### src/rtl/adder_result_display.sv
// Captures the 4-bit adder result on a load edge, converts it to BCD, counts loads,
// and scans both onto a 4-digit active-low multiplexed 7-segment display.
module adder_result_display #(
   parameter int REFRESH_DIV = 50000
) (
   input  logic       clk,
   input  logic       rst_n,
   input  logic [3:0] sum,
   input  logic       cout,
   input  logic       load,
   output logic [3:0] an,
   output logic [6:0] seg,
   output logic       dp
);

   localparam int                PRE_W   = $clog2(REFRESH_DIV);
   localparam logic [PRE_W-1:0]  PRE_MAX = PRE_W'(REFRESH_DIV - 1);
   localparam logic [6:0]        SEG_OFF = 7'b1111111;

   typedef enum logic [1:0] {
      DIG_UNITS  = 2'd0,
      DIG_TENS   = 2'd1,
      DIG_CNT_LO = 2'd2,
      DIG_CNT_HI = 2'd3
   } digit_e;

   function automatic logic [6:0] seg_of(input logic [3:0] d);
      logic [6:0] s;
      unique case (d)
         4'd0:    s = 7'b1000000;
         4'd1:    s = 7'b1111001;
         4'd2:    s = 7'b0100100;
         4'd3:    s = 7'b0110000;
         4'd4:    s = 7'b0011001;
         4'd5:    s = 7'b0010010;
         4'd6:    s = 7'b0000010;
         4'd7:    s = 7'b1111000;
         4'd8:    s = 7'b0000000;
         4'd9:    s = 7'b0010000;
         default: s = SEG_OFF;
      endcase
      return s;
   endfunction

   logic             load_q;
   logic [4:0]       value_q,  value_d;
   logic             ovf_q,    ovf_d;
   logic [1:0]       tens_q,   tens_d;
   logic [3:0]       units_q,  units_d;
   logic [3:0]       cnt_lo_q, cnt_lo_d;
   logic [3:0]       cnt_hi_q, cnt_hi_d;
   logic [PRE_W-1:0] pre_q,    pre_d;
   digit_e           digit_q,  digit_d;
   logic [3:0]       an_q,     an_d;
   logic [6:0]       seg_q,    seg_d;
   logic             dp_q,     dp_d;
   logic             load_p;
   logic             wrap;

   // NOTE: every always_comb output gets a default first, so no path can infer a latch.
   always_comb begin
      load_p   = load & ~load_q;
      value_d  = value_q;
      ovf_d    = ovf_q;
      cnt_lo_d = cnt_lo_q;
      cnt_hi_d = cnt_hi_q;
      if (load_p) begin
         value_d = {cout, sum};
         ovf_d   = cout;
         if (cnt_lo_q == 4'd9) begin
            cnt_lo_d = 4'd0;
            cnt_hi_d = (cnt_hi_q == 4'd9) ? 4'd0 : cnt_hi_q + 4'd1;
         end else begin
            cnt_lo_d = cnt_lo_q + 4'd1;
         end
      end
   end

   // Value never exceeds 31, so three compares replace a general divider.
   always_comb begin
      tens_d  = 2'd0;
      units_d = value_q[3:0];
      if (value_q >= 5'd30) begin
         tens_d  = 2'd3;
         units_d = 4'(value_q - 5'd30);
      end else if (value_q >= 5'd20) begin
         tens_d  = 2'd2;
         units_d = 4'(value_q - 5'd20);
      end else if (value_q >= 5'd10) begin
         tens_d  = 2'd1;
         units_d = 4'(value_q - 5'd10);
      end
   end

   always_comb begin
      wrap    = (pre_q == PRE_MAX);
      pre_d   = wrap ? '0 : pre_q + PRE_W'(1);
      digit_d = wrap ? digit_e'(digit_q + 2'd1) : digit_q;
   end

   always_comb begin
      an_d  = ~(4'b0001 << 2'(digit_q));
      seg_d = SEG_OFF;
      unique case (digit_q)
         DIG_UNITS:  seg_d = seg_of(units_q);
         DIG_TENS:   seg_d = (tens_q == 2'd0) ? SEG_OFF : seg_of({2'b00, tens_q});
         DIG_CNT_LO: seg_d = seg_of(cnt_lo_q);
         DIG_CNT_HI: seg_d = seg_of(cnt_hi_q);
         default:    seg_d = SEG_OFF;
      endcase
      dp_d = ~((digit_q == DIG_UNITS) & ovf_q);
   end

   // NOTE: sequential state uses non-blocking assignments so all flops sample pre-edge values.
   always_ff @(posedge clk or negedge rst_n) begin
      if (!rst_n) begin
         load_q   <= 1'b0;
         value_q  <= '0;
         ovf_q    <= 1'b0;
         tens_q   <= '0;
         units_q  <= '0;
         cnt_lo_q <= '0;
         cnt_hi_q <= '0;
         pre_q    <= '0;
         digit_q  <= DIG_UNITS;
         an_q     <= 4'b1110;
         seg_q    <= 7'b1000000;
         dp_q     <= 1'b1;
      end else begin
         load_q   <= load;
         value_q  <= value_d;
         ovf_q    <= ovf_d;
         tens_q   <= tens_d;
         units_q  <= units_d;
         cnt_lo_q <= cnt_lo_d;
         cnt_hi_q <= cnt_hi_d;
         pre_q    <= pre_d;
         digit_q  <= digit_d;
         an_q     <= an_d;
         seg_q    <= seg_d;
         dp_q     <= dp_d;
      end
   end

   assign an  = an_q;
   assign seg = seg_q;
   assign dp  = dp_q;

endmodule
### config.mk
export PLATFORM = asap7
export DESIGN_NAME = adder_result_display
export DESIGN_NICKNAME = d
export VERILOG_FILES = /design/src/rtl/adder_result_display.sv
export SDC_FILE = /design/constraint.sdc
export NUM_CORES = 1
export LEC_CHECK = 0
export BUFFER_PORTS_ARGS = -buffer_cell BUFx2_ASAP7_75t_R
export CORE_MARGIN = 1.2
export CORE_UTILIZATION = 61
export CORNER = BC
export CTS_BUF_LIST = BUFx4_ASAP7_75t_R
export CTS_CLUSTER_DIAMETER = 30
export DETAILED_ROUTE_END_ITERATION = 10
export GPL_TIMING_DRIVEN = 0
export PLACE_DENSITY_LB_ADDON = 0.25
export SETUP_SLACK_MARGIN = 15.0
export SKIP_LAST_GASP = 1
export SLEW_MARGIN = 25
export SYNTH_ARGS = -nofsm -noshare
export SYNTH_HDL_FRONTEND = slang
export SYNTH_SLANG_ARGS = --single-unit
### constraint.sdc
# times in ps, capacitances in fF
create_clock -name clk -period 290 [get_ports clk]
set_input_delay 29 -clock clk [delete_from_list [all_inputs] [get_ports clk]]
set_output_delay 29 -clock clk [all_outputs]
set_load 2 [all_outputs]
==> Word level (Yosys, flattened, before mapping) <==
Memory sizes are Yosys's and may differ from the RTL's.
Cells that the tools add are included.
{ "word_totals": {"mem_bits_ro": 336, "in_bits": 8, "reg_bits": 51, "output_inout_bits": 12, "n_memories": 3, "wordCells": 55} }
{ "memory_table": {"columns": ["memory", "depth", "width", "read_ports", "rd_clocked_by_memory_dff", "wr", "line", "rtl"], "rows": [
  ["(no name shown)", 16, 7, 1, 0, 0, "29", "unique case (d)"],
  ["(no name shown)", 16, 7, 1, 0, 0, "29", null],
  ["(no name shown)", 16, 7, 1, 0, 0, "29", null]
]} }
{ "classes": {"n_lt_le_gt_ge": 3, "eq_ne": 9, "n_mux": 12, "addsub": 7, "bitwise_logic": 5, "n_shift": 1, "n_reduce_logical": 3} }
{ "ops": {"columns": ["operator", "count"], "rows": [
  ["$pmux W7 S4", 1],
  ["$pmux W7 S3", 1],
  ["$mux W4", 5],
  ["$add A16 B1 Y16 const B", 1],
  ["$eq A16 B16 Y1 const B", 1],
  ["$mux W16", 1],
  ["$ge A5 B5 Y1 const B", 2],
  ["$add A4 B1 Y4 const B", 2],
  ["$eq A2 B2 Y1 const B", 4],
  ["$eq A4 B4 Y1 const B", 2],
  ["$sub A4 B4 Y4 const B", 2],
  ["$mux W7", 1],
  ["$ge A5 B4 Y1 const B", 1],
  ["$eq A2 B1 Y1 const B", 2],
  ["$logic_not A2 Y1", 2],
  ["$mux W2", 2],
  ["$not A4 Y4", 1],
  ["$shl A1 B2 Y4 const A", 1],
  ["$sub A4 B3 Y4 const B", 1],
  ["$add A2 B1 Y2 const B", 1],
  ["$and A1 B1 Y1", 2],
  ["$not A1 Y1", 2],
  ["$reduce_and A2 Y1", 1],
  ["$mux W1", 1]
]} }

==> Depth between registers and ports, before layout <==
Gate-level depths: netlist of the first run.
{ "logic_depth": {"word_depth": 4, "depth_mapped": 7, "mapped_depth_nobuf": 6} }

==> Least setup slack after synthesis of the first run <==
Ideal clock, no wire load.
{ "synth_path": {"kind": "register to register", "start": "register pre_q[0]", "end": "register pre_q[10]", "path_slack_ps": 68.8, "setup_time_ps": 14.7, "path_stages_with_launch": 6, "required_ps": 275.3, "t_arrival_ps": 206.5, "cell_sequence": "DFFASRHQNx1 OR5x1 OR3x4 OR3x1 OR2x2 XOR2x2"} }
{ "synth_via": {"elab_chain_cells": 2} }
{ "synth_lines": {"columns": ["element", "line", "rtl"], "rows": [
  ["start, declared", "52", "logic [PRE_W-1:0] pre_q, pre_d;"],
  ["start signal, assigned", "137", "pre_q <= pre_d;"],
  ["$add A16 B1 Y16 or $eq A16 B16 Y1 (tied branches)", "97, 96", null],
  ["$mux W16 *", "97", "pre_d = wrap ? '0 : pre_q + PRE_W'(1);"],
  ["via pre_d[10]", "52", null]
]} }
Mark *: on every way through the listed nets, which the timed path passes. The rest lies on a longest branch.
A chain may end at the register's enable or synchronous reset.

==> Worst setup path after layout of the first run <==
Same ends and word-level chain as after synthesis.

==> flow_metrics.py, run 1 <==
metrics = {
    "status": {
        "status": "completed",
    },
    "worst_setup_path": {
        "critical_path.cell_chain": "OR5x1 > OR3x4 > OR3x1 > OR2x2 > XOR2x2",
        "cp_num_buf_inv": 0,
        "worst_path_max_delay_cell": "DFFASRHQNx1",
        "cpPeakStageDelay_ps": 59,
        "cp_num_cells": 5,
        "cp_top_family": "simple AND/OR/NAND/NOR gates",
        "crit_path_max_fanout": 6,
        "critPathKind": "register to register",
        "setup.worst_path.start_class": "register",
        "r2r_cells": 5,
        "cp_data_arrival_time_ps": 264,
        "cp-end-kind": "register",
        "required_ps": 320,
    },
    "sta": {
        "setup-violations-final": 0,
        "hold_viol_final": 0,
        "max_clock_freq_ghz": 4.28,
        "rsz0062_at_grt": "no",
        "slew_headroom_pct": 41.7,
        "tightest_slew_ps": 186,
        "setup_tns_ps": 0,
        "finalClockSkew_ps": 3.54,
        "min_period_ps": 234,
        "fin_crit_sh_pct": 80.6,
        "report.final.slew_viol_count": 0,
    },
    "pwr": {
        "internal_power_mw": 0.494,
        "power_leakage_nw": 22.4,
        "ir_worst_vdd_mv": 4.47,
        "p_switching_mw": 0.302,
        "p_sw_share_pct": 37.9,
        "seqPwrFrac_pct": 36.0,
        "power_mw": 0.796,
        "p_per_area_nw_per_um2": 17300,
        "comb_power_share_pct": 48.0,
        "p_clk_share_pct": 16.1,
    },
    "route": {
        "drt-pass1-iter-count": 4,
        "routedWlPerCell_um": 1.40,
        "route.m4.wl_um": 50,
        "ant_nets": 0,
        "drtIter0Drc": 88,
        "via_per_inst": 6.26,
        "num_vias": 2565,
        "wl_m3_um": 287,
        "routedLengthm2_um": 229,
        "wl_um": 573,
        "route.detailed.drc": 0,
    },
    "cts": {
        "postCtsResizedCells": 0,
        "cts_buffer_depth": 2,
        "cts_root_buffer": "BUFx4",
        "clkSinkCount": 50,
        "numCtsBuffers": 5,
        "cts_tree": "built",
        "cts.clk_slew.worst_paths_ps": 22,
        "htree_levels": 2,
        "insertion_delay_ps": 44,
    },
    "logic_synthesis": {
        "synth_top_area_share_pct": 47.8,
        "synth_warnings": 1,
        "synth_top_flop_cell": "DFFASRHQNx1",
        "synth_commonest_cells": "DFFASRHQNx1, INVx1, AO21x1",
        "synthArstFlopShare_pct": 100,
        "netlist_area_um2": 39.7,
        "avgSynthCellArea_um2": 0.146,
        "synth_cell_types": 32,
        "yosysSeqAreaShare_pct": 47.8,
        "postSynthCellCount": 272,
        "yosys.cell_count.top_type": "DFFASRHQNx1",
        "ys_ff_latch": 50,
        "yosys-top-cells-area": "DFFASRHQNx1, AO21x1, XNOR2x2",
        "synth_top_cell_by_area": "DFFASRHQNx1",
    },
    "layout": {
        "area_growth_pct": 15.7,
        "num_antenna_cells": 0,
        "fin_nets": 359,
        "drive_gt1_share_pct": 27.3,
        "design_area_um2": 45.9,
    },
    "place": {
        "port_buffers": 19,
        "gp_congestion": 0.570,
        "placed_area_um2": 44.9,
        "dpl.hpwl_um": 437,
    },
    "floorplanning": {
        "start_util_pct": 63.4,
        "core_area_um2": 62.6,
        "rows": 29,
        "pin_count": 20,
        "die_w_um": 10.5,
        "die_y_um": 10.5,
        "die-area_um2": 110,
    },
    "global_routing": {
        "grt_max_degree": 51,
        "grtUsageTotal_pct": 6.64,
        "grt_pass1_wl_um": 978,
        "grt_pass1_vias": 2324,
        "overflow": 0,
    },
    "flow_run": {
        "maxCapViolCount": 0,
    },
    "min_path": {
        "hold_class": "input port to async pin",
    },
}
## state kept, by name, indices dropped and copies added (netlist names)
register and count:
pre_q 16, seg 7, tens_q 2, an 4, load_q 1, units_q 4, cnt_hi_q 4, cnt_lo_q 4
digit_q 2, dp 1, value_q 5
## timing repair
| item | in CTS | in global routing |
|---|---|---|
| hold endpoints to repair | 3 | 0 |
| setup buffers | 0 | 0 |
| hold buffers | 4 | 0 |
## placed cells by master (no fill, tap or decap), types with 4 or more instances in the layout
master / n
BUFx2: 35
AND2x2: 9
TIEHIx1: 50
AOI21x1: 5
INVx1: 39
NOR2x1: 10
OA21x2: 12
DFFASRHQNx1: 50
XOR2x2: 6
BUFx4: 5
OR4x1: 9
OAI21x1: 7
XNOR2x2: 12
NAND2x1: 17
OR5x1: 4
OR3x1: 9
AND3x1: 13
AO21x1: 28
OR2x2: 5
## power groups by stage
stage	clock network (mW)	registers (mW)	logic (mW)
floorplan	0	0.290	0.332
global placement	0	0.292	0.377
detailed placement	0	0.293	0.379
CTS	0.130	0.287	0.381
global route	0.136	0.289	0.401
finish	0.128	0.286	0.382
## worst register-to-register path: stages (launching register included)
cell	delay [ps]
DFFASRHQNx1	59
OR5x1	50
OR3x4	41
OR3x1	27
OR2x2	21
XOR2x2	24
## cell families (layout without fill, tap and decap cells)
logic type             Yosys count  after routing  synth area share [%]
AND/OR/NAND/NOR                 84             84                  19.8
AO/OA/AOI/OAI                   68             68                  18.5
buffers and inverters           51             82                  6.50
flip-flops                      50             50                  47.8
XOR/XNOR                        18             18                  7.27
other                            1             50                 0.110
## per-layer routing
metal  up-vias  GRT usage (%)  share of wire, %
M7           -              0                 0
M6           0              0                 0
M5           0           1.21              0.87
M4           6           2.12               8.7
M3         122           13.4                50
M2        1407           15.6                40
M1        1030              -                 -
## worst paths after layout
kind,from,to,slack [ps]
max in group asynchronous,rst_n,an[3]$_DFF_PN1_,200
worst min register to register,value_q[0]$_DFFE_PN0P_,units_q[0]$_DFF_PN0_,35
worst max-delay path,pre_q[0]$_DFF_PN0_,pre_q[10]$_DFF_PN0_,56
min in group clk,sum[0],value_q[0]$_DFFE_PN0P_,4
worst min-delay path,rst_n,value_q[2]$_DFFE_PN0P_,4
worst max register to register,pre_q[0]$_DFF_PN0_,pre_q[10]$_DFF_PN0_,56
## area by class of cell
cell class,count,area [um^2]
inverter,39,1.71
timing repair buffer,23,1.68
clock inverter,3,0.204
sequential,50,19.0
tap,58,1.69
fill,321,16.7
clock buffer,5,0.510
tie,50,2.19
multi-input combinational,170,18.1
buffer,12,0.875
## per-stage QoR
step           hold WS (ps)  utilization, %  worst slack (ps)  instances
6_report               4.04            73.4              56.3        410
4_1_cts                3.94            73.4              56.7        410
3_5_place_dp           34.1            71.8              60.5        398
2_1_floorplan          3.21               -              68.8        321
3_3_place_gp           34.0            71.8              61.2        398
5_1_grt                3.80            73.4              51.6        410
Note: power is estimated with default switching activity, not from simulation.
==> run 2, diff against run 1 <==
--- a/config.mk
+++ b/config.mk
@@ -5,6 +5,7 @@
 export SDC_FILE = /design/constraint.sdc
 export NUM_CORES = 1
 export LEC_CHECK = 0
+export ABC_AREA = 1
 export BUFFER_PORTS_ARGS = -buffer_cell BUFx2_ASAP7_75t_R
 export CORE_MARGIN = 1.2
 export CORE_UTILIZATION = 61
==> constraint.sdc (replaced) <==
# times in ps, capacitances in fF
create_clock -name clk -period 225 [get_ports clk]
set_input_delay 22.5 -clock clk [delete_from_list [all_inputs] [get_ports clk]]
set_output_delay 22.5 -clock clk [all_outputs]
set_load 2 [all_outputs]
==> run 2 against run 1 <==
Count of clock-buffer cells in the layout unchanged. Via count up 14%. Total power grew 41%. Clock skew grew 1.1 ps. Hold slack better by 0.92 ps. Global-route usage is 0.67 points higher. Flip-flop and latch count is the same. Clock power increased by 39%. Die area grew 16%.
==> flow_metrics.py, run 2 <==
metrics = {
    "logic_synthesis": {
        "synth_top_cell_by_area": "DFFASRHQNx1",
        "netlist_area_um2": 48.0,
        "synth_top_flop_cell": "DFFASRHQNx1",
        "synth_cell_types": 36,
        "yosysSeqAreaShare_pct": 39.5,
        "synth_top_area_share_pct": 39.5,
        "ys_ff_latch": 50,
        "yosys-top-cells-area": "DFFASRHQNx1, NAND2x1, NOR2x1",
        "avgSynthCellArea_um2": 0.140,
        "postSynthCellCount": 343,
        "synthArstFlopShare_pct": 100,
        "synth_warnings": 1,
        "synth_commonest_cells": "DFFASRHQNx1, INVx1, NAND2x1, NOR2x1, AOI21x1",
    },
    "layout": {
        "largest_reg_flops": 16,
        "area_growth_pct": 14.0,
        "most-common-layout-cells": "INVx1, DFFASRHQNx1, TIEHIx1, NOR2x1, NAND2x1",
        "drive_gt1_share_pct": 24.6,
        "largest-register": "pre_q",
        "fin_cells": 491,
        "num_antenna_cells": 0,
        "fin_nets": 434,
    },
    "global_routing": {
        "grtUsageTotal_pct": 7.31,
        "grt_max_degree": 51,
        "overflow": 0,
        "grt_pass1_vias": 2811,
        "grt_pass1_wl_mm": 1.23,
    },
    "sta": {
        "tightest_slew_ps": 165,
        "slew_headroom_pct": 48.4,
        "max_clock_freq_ghz": 5.67,
        "fin_crit_sh_pct": 78.4,
        "min_period_ps": 176,
        "report.final.slew_viol_count": 0,
        "rsz0062_at_grt": "no",
        "setup_ws_ps": 48.6,
        "setup_tns_ps": 0,
        "setup-violations-final": 0,
        "finalClockSkew_ps": 4.65,
        "hold_viol_final": 0,
    },
    "worst_setup_path": {
        "critPathKind": "register to register",
        "rrSetupSlack_ps": 49,
        "r2r-end": "pre_q[8]$_DFF_PN0_",
        "r2r_cells": 6,
        "cp-end-kind": "register",
        "required_ps": 256,
        "cp_data_arrival_time_ps": 207,
        "setup.worst_path.start_class": "register",
        "crit_path_max_fanout": 7,
        "r2r_start": "pre_q[0]$_DFF_PN0_",
    },
    "pwr": {
        "p_sw_share_pct": 42.7,
        "p_switching_mw": 0.478,
        "p_per_area_nw_per_um2": 20400,
        "internal_power_mw": 0.641,
        "ir_worst_vdd_mv": 5.64,
        "p_clk_share_pct": 15.9,
        "power_leakage_nw": 28.4,
        "comb_power_share_pct": 48.5,
        "seqPwrFrac_pct": 35.5,
    },
    "flow_run": {
        "maxCapViolCount": 0,
    },
    "floorplanning": {
        "rows": 32,
        "die_y_um": 11.3,
        "die-area_um2": 127,
        "start_util_pct": 63.2,
        "pin_count": 20,
        "die_w_um": 11.3,
        "core_area_um2": 76.0,
    },
    "cts": {
        "insertion_delay_ps": 46,
        "cts.clk_slew.worst_paths_ps": 23,
        "post-cts-setup-buffers": 0,
        "cts_tree": "built",
        "cts_buffer_depth": 2,
        "numCtsBuffers": 5,
        "postCtsResizedCells": 0,
        "clkSinkCount": 50,
        "htree_levels": 2,
        "hold_buffers": 7,
        "cts_root_buffer": "BUFx4",
    },
    "route": {
        "wl_um": 696,
        "ant_nets": 0,
        "routedWlPerCell_um": 1.42,
        "drt-pass1-iter-count": 4,
        "via_per_inst": 5.95,
        "route.detailed.drc": 0,
        "drtIter0Drc": 99,
        "num_vias": 2921,
    },
    "min_path": {
        "min_from": "load",
        "hold_class": "input port to register",
        "hold_path_depth": 3,
        "min_to": "load_q$_DFF_PN0_",
    },
    "place": {
        "port_buffers": 19,
        "dpl.hpwl_um": 542,
        "placedCellCount": 475,
        "gp_congestion": 0.572,
        "pre_cts_ws_ps": 53.4,
    },
    "status": {
        "status": "completed",
    },
}
## run 2: cell types whose count changed after synthesis, moves of 8 or more
cell     change
NOR2x2       +8
AO21x1      -11
OAI21x1      +8
OR3x1        -8
AOI21x1     +18
XNOR2x2     -11
BUFx2       -10
INVx1       +11
NAND3x1     +13
NAND2x1     +22
NOR2x1      +29
## run 2: power by group through the flow
stage | sequential [mW] | combinational (mW) | clock [mW]
3_5_place_dp | 0.407 | 0.541 | 0
5_1_grt | 0.402 | 0.571 | 0.189
3_3_place_gp | 0.406 | 0.535 | 0
2_1_floorplan | 0.402 | 0.472 | 0
4_1_cts | 0.398 | 0.544 | 0.180
6_report | 0.398 | 0.543 | 0.178
## run 2: cells by family after synthesis
group / Yosys count / synth area share, %
AOI/OAI and AO/OA: 68 / 15.7
xor gates and xnor gates: 15 / 5.04
buffers and inverters: 72 / 8.95
DFF: 50 / 39.5
other: 1 / 0.0910
and+or+nand+nor: 137 / 30.7
## run 2: through the flow
step           utilization [%]  cell area [um^2]  total power [mW]  hold slack, ps
6_report                  72.0              54.8              1.12            4.96
5_1_grt                   72.0              54.8              1.16            4.16
4_1_cts                   71.9              54.7              1.12           0.188
3_5_place_dp              70.3              53.4             0.948            28.7
3_3_place_gp              70.3              53.4             0.941            28.4
2_1_floorplan                -              50.2             0.874           -3.29
## run 2: cell type report
| class | instances | area (um^2) |
|---|---|---|
| buffer | 14 | 1.57 |
| clock buffer | 5 | 0.510 |
| clock inverter | 3 | 0.248 |
| fill | 405 | 21.3 |
| inverter | 58 | 2.73 |
| multi-input combinational | 220 | 24.7 |
| sequential | 50 | 19.0 |
| tap | 64 | 1.87 |
| tie | 50 | 2.19 |
| timing repair buffer | 27 | 1.97 |
## run 2: worst max-delay path by stage
stage                                        from                 end  slack [ps]  cells after the start
after detailed placement       pre_q[0]$_DFF_PN0_  pre_q[8]$_DFF_PN0_          53                      6
after global routing           pre_q[0]$_DFF_PN0_  pre_q[8]$_DFF_PN0_          42                      6
after global placement         pre_q[0]$_DFF_PN0_  pre_q[8]$_DFF_PN0_          57                      6
after floorplan           cnt_hi_q[0]$_DFFE_PN0P_    seg[0]$_DFF_PN0_          65                      6
final                          pre_q[0]$_DFF_PN0_  pre_q[8]$_DFF_PN0_          49                      6
after CTS                      pre_q[0]$_DFF_PN0_  pre_q[8]$_DFF_PN0_          50                      6
## run 2: worst max-delay path: stages, from the launching register on
cell	delay (ps)
DFFASRHQNx1	55
NOR2x2	20
NAND2x2	24
NOR2x2	22
NAND2x1	19
OAI21x1	10
AOI21x1	9
## run 2: layer usage
| layer | vias to the layer above | track usage [%] | wire, um |
|---|---|---|---|
| M7 | - | 0 | 0 |
| M6 | 0 | 0 | 0 |
| M5 | 0 | 1.36 | 9 |
| M4 | 12 | 1.89 | 55 |
| M3 | 107 | 15.3 | 361 |
| M2 | 1620 | 16.9 | 269 |
| M1 | 1182 | - | - |
==> run 3, diff against run 2 <==
==> constraint.sdc (replaced) <==
# times in ps, capacitances in fF
create_clock -name clk -period 170 [get_ports clk]
set_input_delay 17 -clock clk [delete_from_list [all_inputs] [get_ports clk]]
set_output_delay 17 -clock clk [all_outputs]
set_load 2 [all_outputs]
==> run 3 against run 2 <==
The run now ends with hold timing unresolved. Routed wire length up 12%. First-iteration DRC count down 11%. Register-to-register slack worse by 39 ps. Final cell count up 9.2%. Critical path depth unchanged. Via count up 9.7%. Sequential share of layout area down 3.0 points. Largest cell class unchanged. Highest routed layer unchanged.
==> flow_metrics.py, run 3 (synthesis gave the netlist of run 2 again) <==
metrics = {
    "worst_setup_path": {
        "r2r_start": "pre_q[0]$_DFF_PN0_",
        "startpoint": "pre_q[0]$_DFF_PN0_",
        "crit_path_max_fanout": 7,
        "cp_top_family": "simple AND/OR/NAND/NOR gates",
        "worst_path_max_delay_cell": "DFFASRHQNx1",
        "required_ps": 200,
        "cp_data_arrival_time_ps": 191,
        "critical_path.cell_chain": "NOR2x2 > NAND2x2 > INVx2 > NAND2x2 > NOR2x2 > AOI21x1",
        "critPathKind": "register to register",
        "cpPeakStageDelay_ps": 53,
        "setup.worst_path.start_class": "register",
        "cp_num_buf_inv": 1,
        "cp-end-kind": "register",
    },
    "layout": {
        "fin_cells": 536,
        "area_growth_pct": 24.9,
        "largest_reg_flops": 16,
        "largest-register": "pre_q",
        "fin_nets": 479,
        "drive_gt1_share_pct": 35.8,
        "num_antenna_cells": 0,
        "most-common-layout-cells": "DFFASRHQNx1, TIEHIx1, BUFx3, INVx1, NOR2x1",
        "design_area_um2": 60.0,
    },
    "floorplanning": {
        "core_area_um2": 76.0,
        "die_y_um": 11.3,
        "die-area_um2": 127,
        "start_util_pct": 63.2,
        "rows": 32,
        "die_w_um": 11.3,
        "pin_count": 20,
    },
    "place": {
        "placedCellCount": 475,
        "gp_congestion": 0.578,
        "port_buffers": 19,
        "dpl.hpwl_um": 540,
        "placed_area_um2": 53.5,
    },
    "global_routing": {
        "grtUsageTotal_pct": 7.78,
        "overflow": 0,
        "grt_pass1_vias": 2953,
        "grt_max_degree": 51,
        "grt_pass1_wl_mm": 1.30,
    },
    "pwr": {
        "ir_worst_vdd_mv": 8.57,
        "p_sw_share_pct": 41.6,
        "comb_power_share_pct": 54.0,
        "seqPwrFrac_pct": 31.5,
        "p_clk_share_pct": 14.5,
        "p_switching_mw": 0.672,
        "p_per_area_nw_per_um2": 26900,
        "internal_power_mw": 0.942,
        "power_leakage_nw": 34.4,
    },
    "sta": {
        "holdWs_ps": -2.35,
        "setup-violations-final": 0,
        "fin_crit_sh_pct": 94.6,
        "finalClockSkew_ps": 4.48,
        "min_period_ps": 161,
        "max_clock_freq_ghz": 6.22,
        "tightest_slew_ps": 173,
        "report.final.slew_viol_count": 0,
        "rsz0062_at_grt": "yes",
        "hold_viol_final": 3,
        "slew_headroom_pct": 46.0,
    },
    "route": {
        "wl_um": 781,
        "drtIter0Drc": 88,
        "drt-pass1-iter-count": 2,
        "num_vias": 3203,
        "route.detailed.drc": 0,
        "via_per_inst": 5.98,
        "routedWlPerCell_um": 1.46,
        "ant_nets": 0,
    },
    "cts": {
        "cts_tree": "built",
        "cts_buffer_depth": 2,
        "htree_levels": 2,
        "insertion_delay_ps": 45,
        "numCtsBuffers": 5,
        "clkSinkCount": 50,
        "cts.clk_slew.worst_paths_ps": 25,
        "cts_root_buffer": "BUFx4",
    },
    "min_path": {
        "hold_class": "input port to async pin",
    },
    "status": {
        "violations": "hold timing",
        "status": "finished, violations left",
    },
    "flow_run": {
        "maxCapViolCount": 0,
    },
}
## run 3: routing by layer
metal	GRT usage (%)	up-vias	routed length, um
M1	-	1271	-
M2	17.6	1783	286
M3	16.8	140	423
M4	1.89	9	62
M5	1.26	0	9
M6	0	0	0
M7	0	-	0
## run 3: final cells by class
type / instances / area, um^2
tie cells: 50 / 2.19
multi-input cells: 220 / 25.6
flip-flops and latches: 50 / 19.0
plain buffers: 14 / 1.66
repair buffers: 72 / 6.12
well taps: 64 / 1.87
inverters: 58 / 2.84
clock buffers: 5 / 0.510
fillers: 360 / 16.1
clock inverters: 3 / 0.248
## run 3: final timing paths
kind,endpoint,slack [ps],depth (start not counted)
max,pre_q[8]$_DFF_PN0_,9,6
min,pre_q[15]$_DFF_PN0_,-2,1
max reg2reg,pre_q[8]$_DFF_PN0_,9,6
min reg2reg,units_q[0]$_DFF_PN0_,33,1
max in group asynchronous,dp$_DFF_PN1_,105,1
min in group clk,value_q[4]$_DFFE_PN0P_,3,4
## run 3: power groups by stage
stage | Sequential (mW) | Clock [mW] | Combinational (mW)
6_report | 0.509 | 0.234 | 0.871
5_1_grt | 0.512 | 0.247 | 0.911
4_1_cts | 0.507 | 0.235 | 0.834
3_5_place_dp | 0.540 | 0 | 0.716
3_3_place_gp | 0.538 | 0 | 0.709
2_1_floorplan | 0.533 | 0 | 0.625
## run 3: stage by stage
step | setup slack [ps] | total power, mW | TNS, ps | utilization, % | hold WS [ps]
after floorplan | 12.2 | 1.16 | 0 | - | -8.79
after global placement | 3.05 | 1.25 | 0 | 70.3 | 22.9
after detailed placement | -0.684 | 1.26 | -1.10 | 70.3 | 23.1
after CTS | 9.56 | 1.58 | 0 | 76.6 | 3.08
after global routing | 5.11 | 1.67 | 0 | 78.9 | 1.99
final | 9.13 | 1.61 | 0 | 78.9 | -2.35
## run 3: repair_timing
action                     CTS  global route
pin swaps                   12            17
hold endpoints to repair     6             0
hold buffers                 9             0
resized for setup           13             9
setup endpoints to repair   22            23
setup buffers               30            14
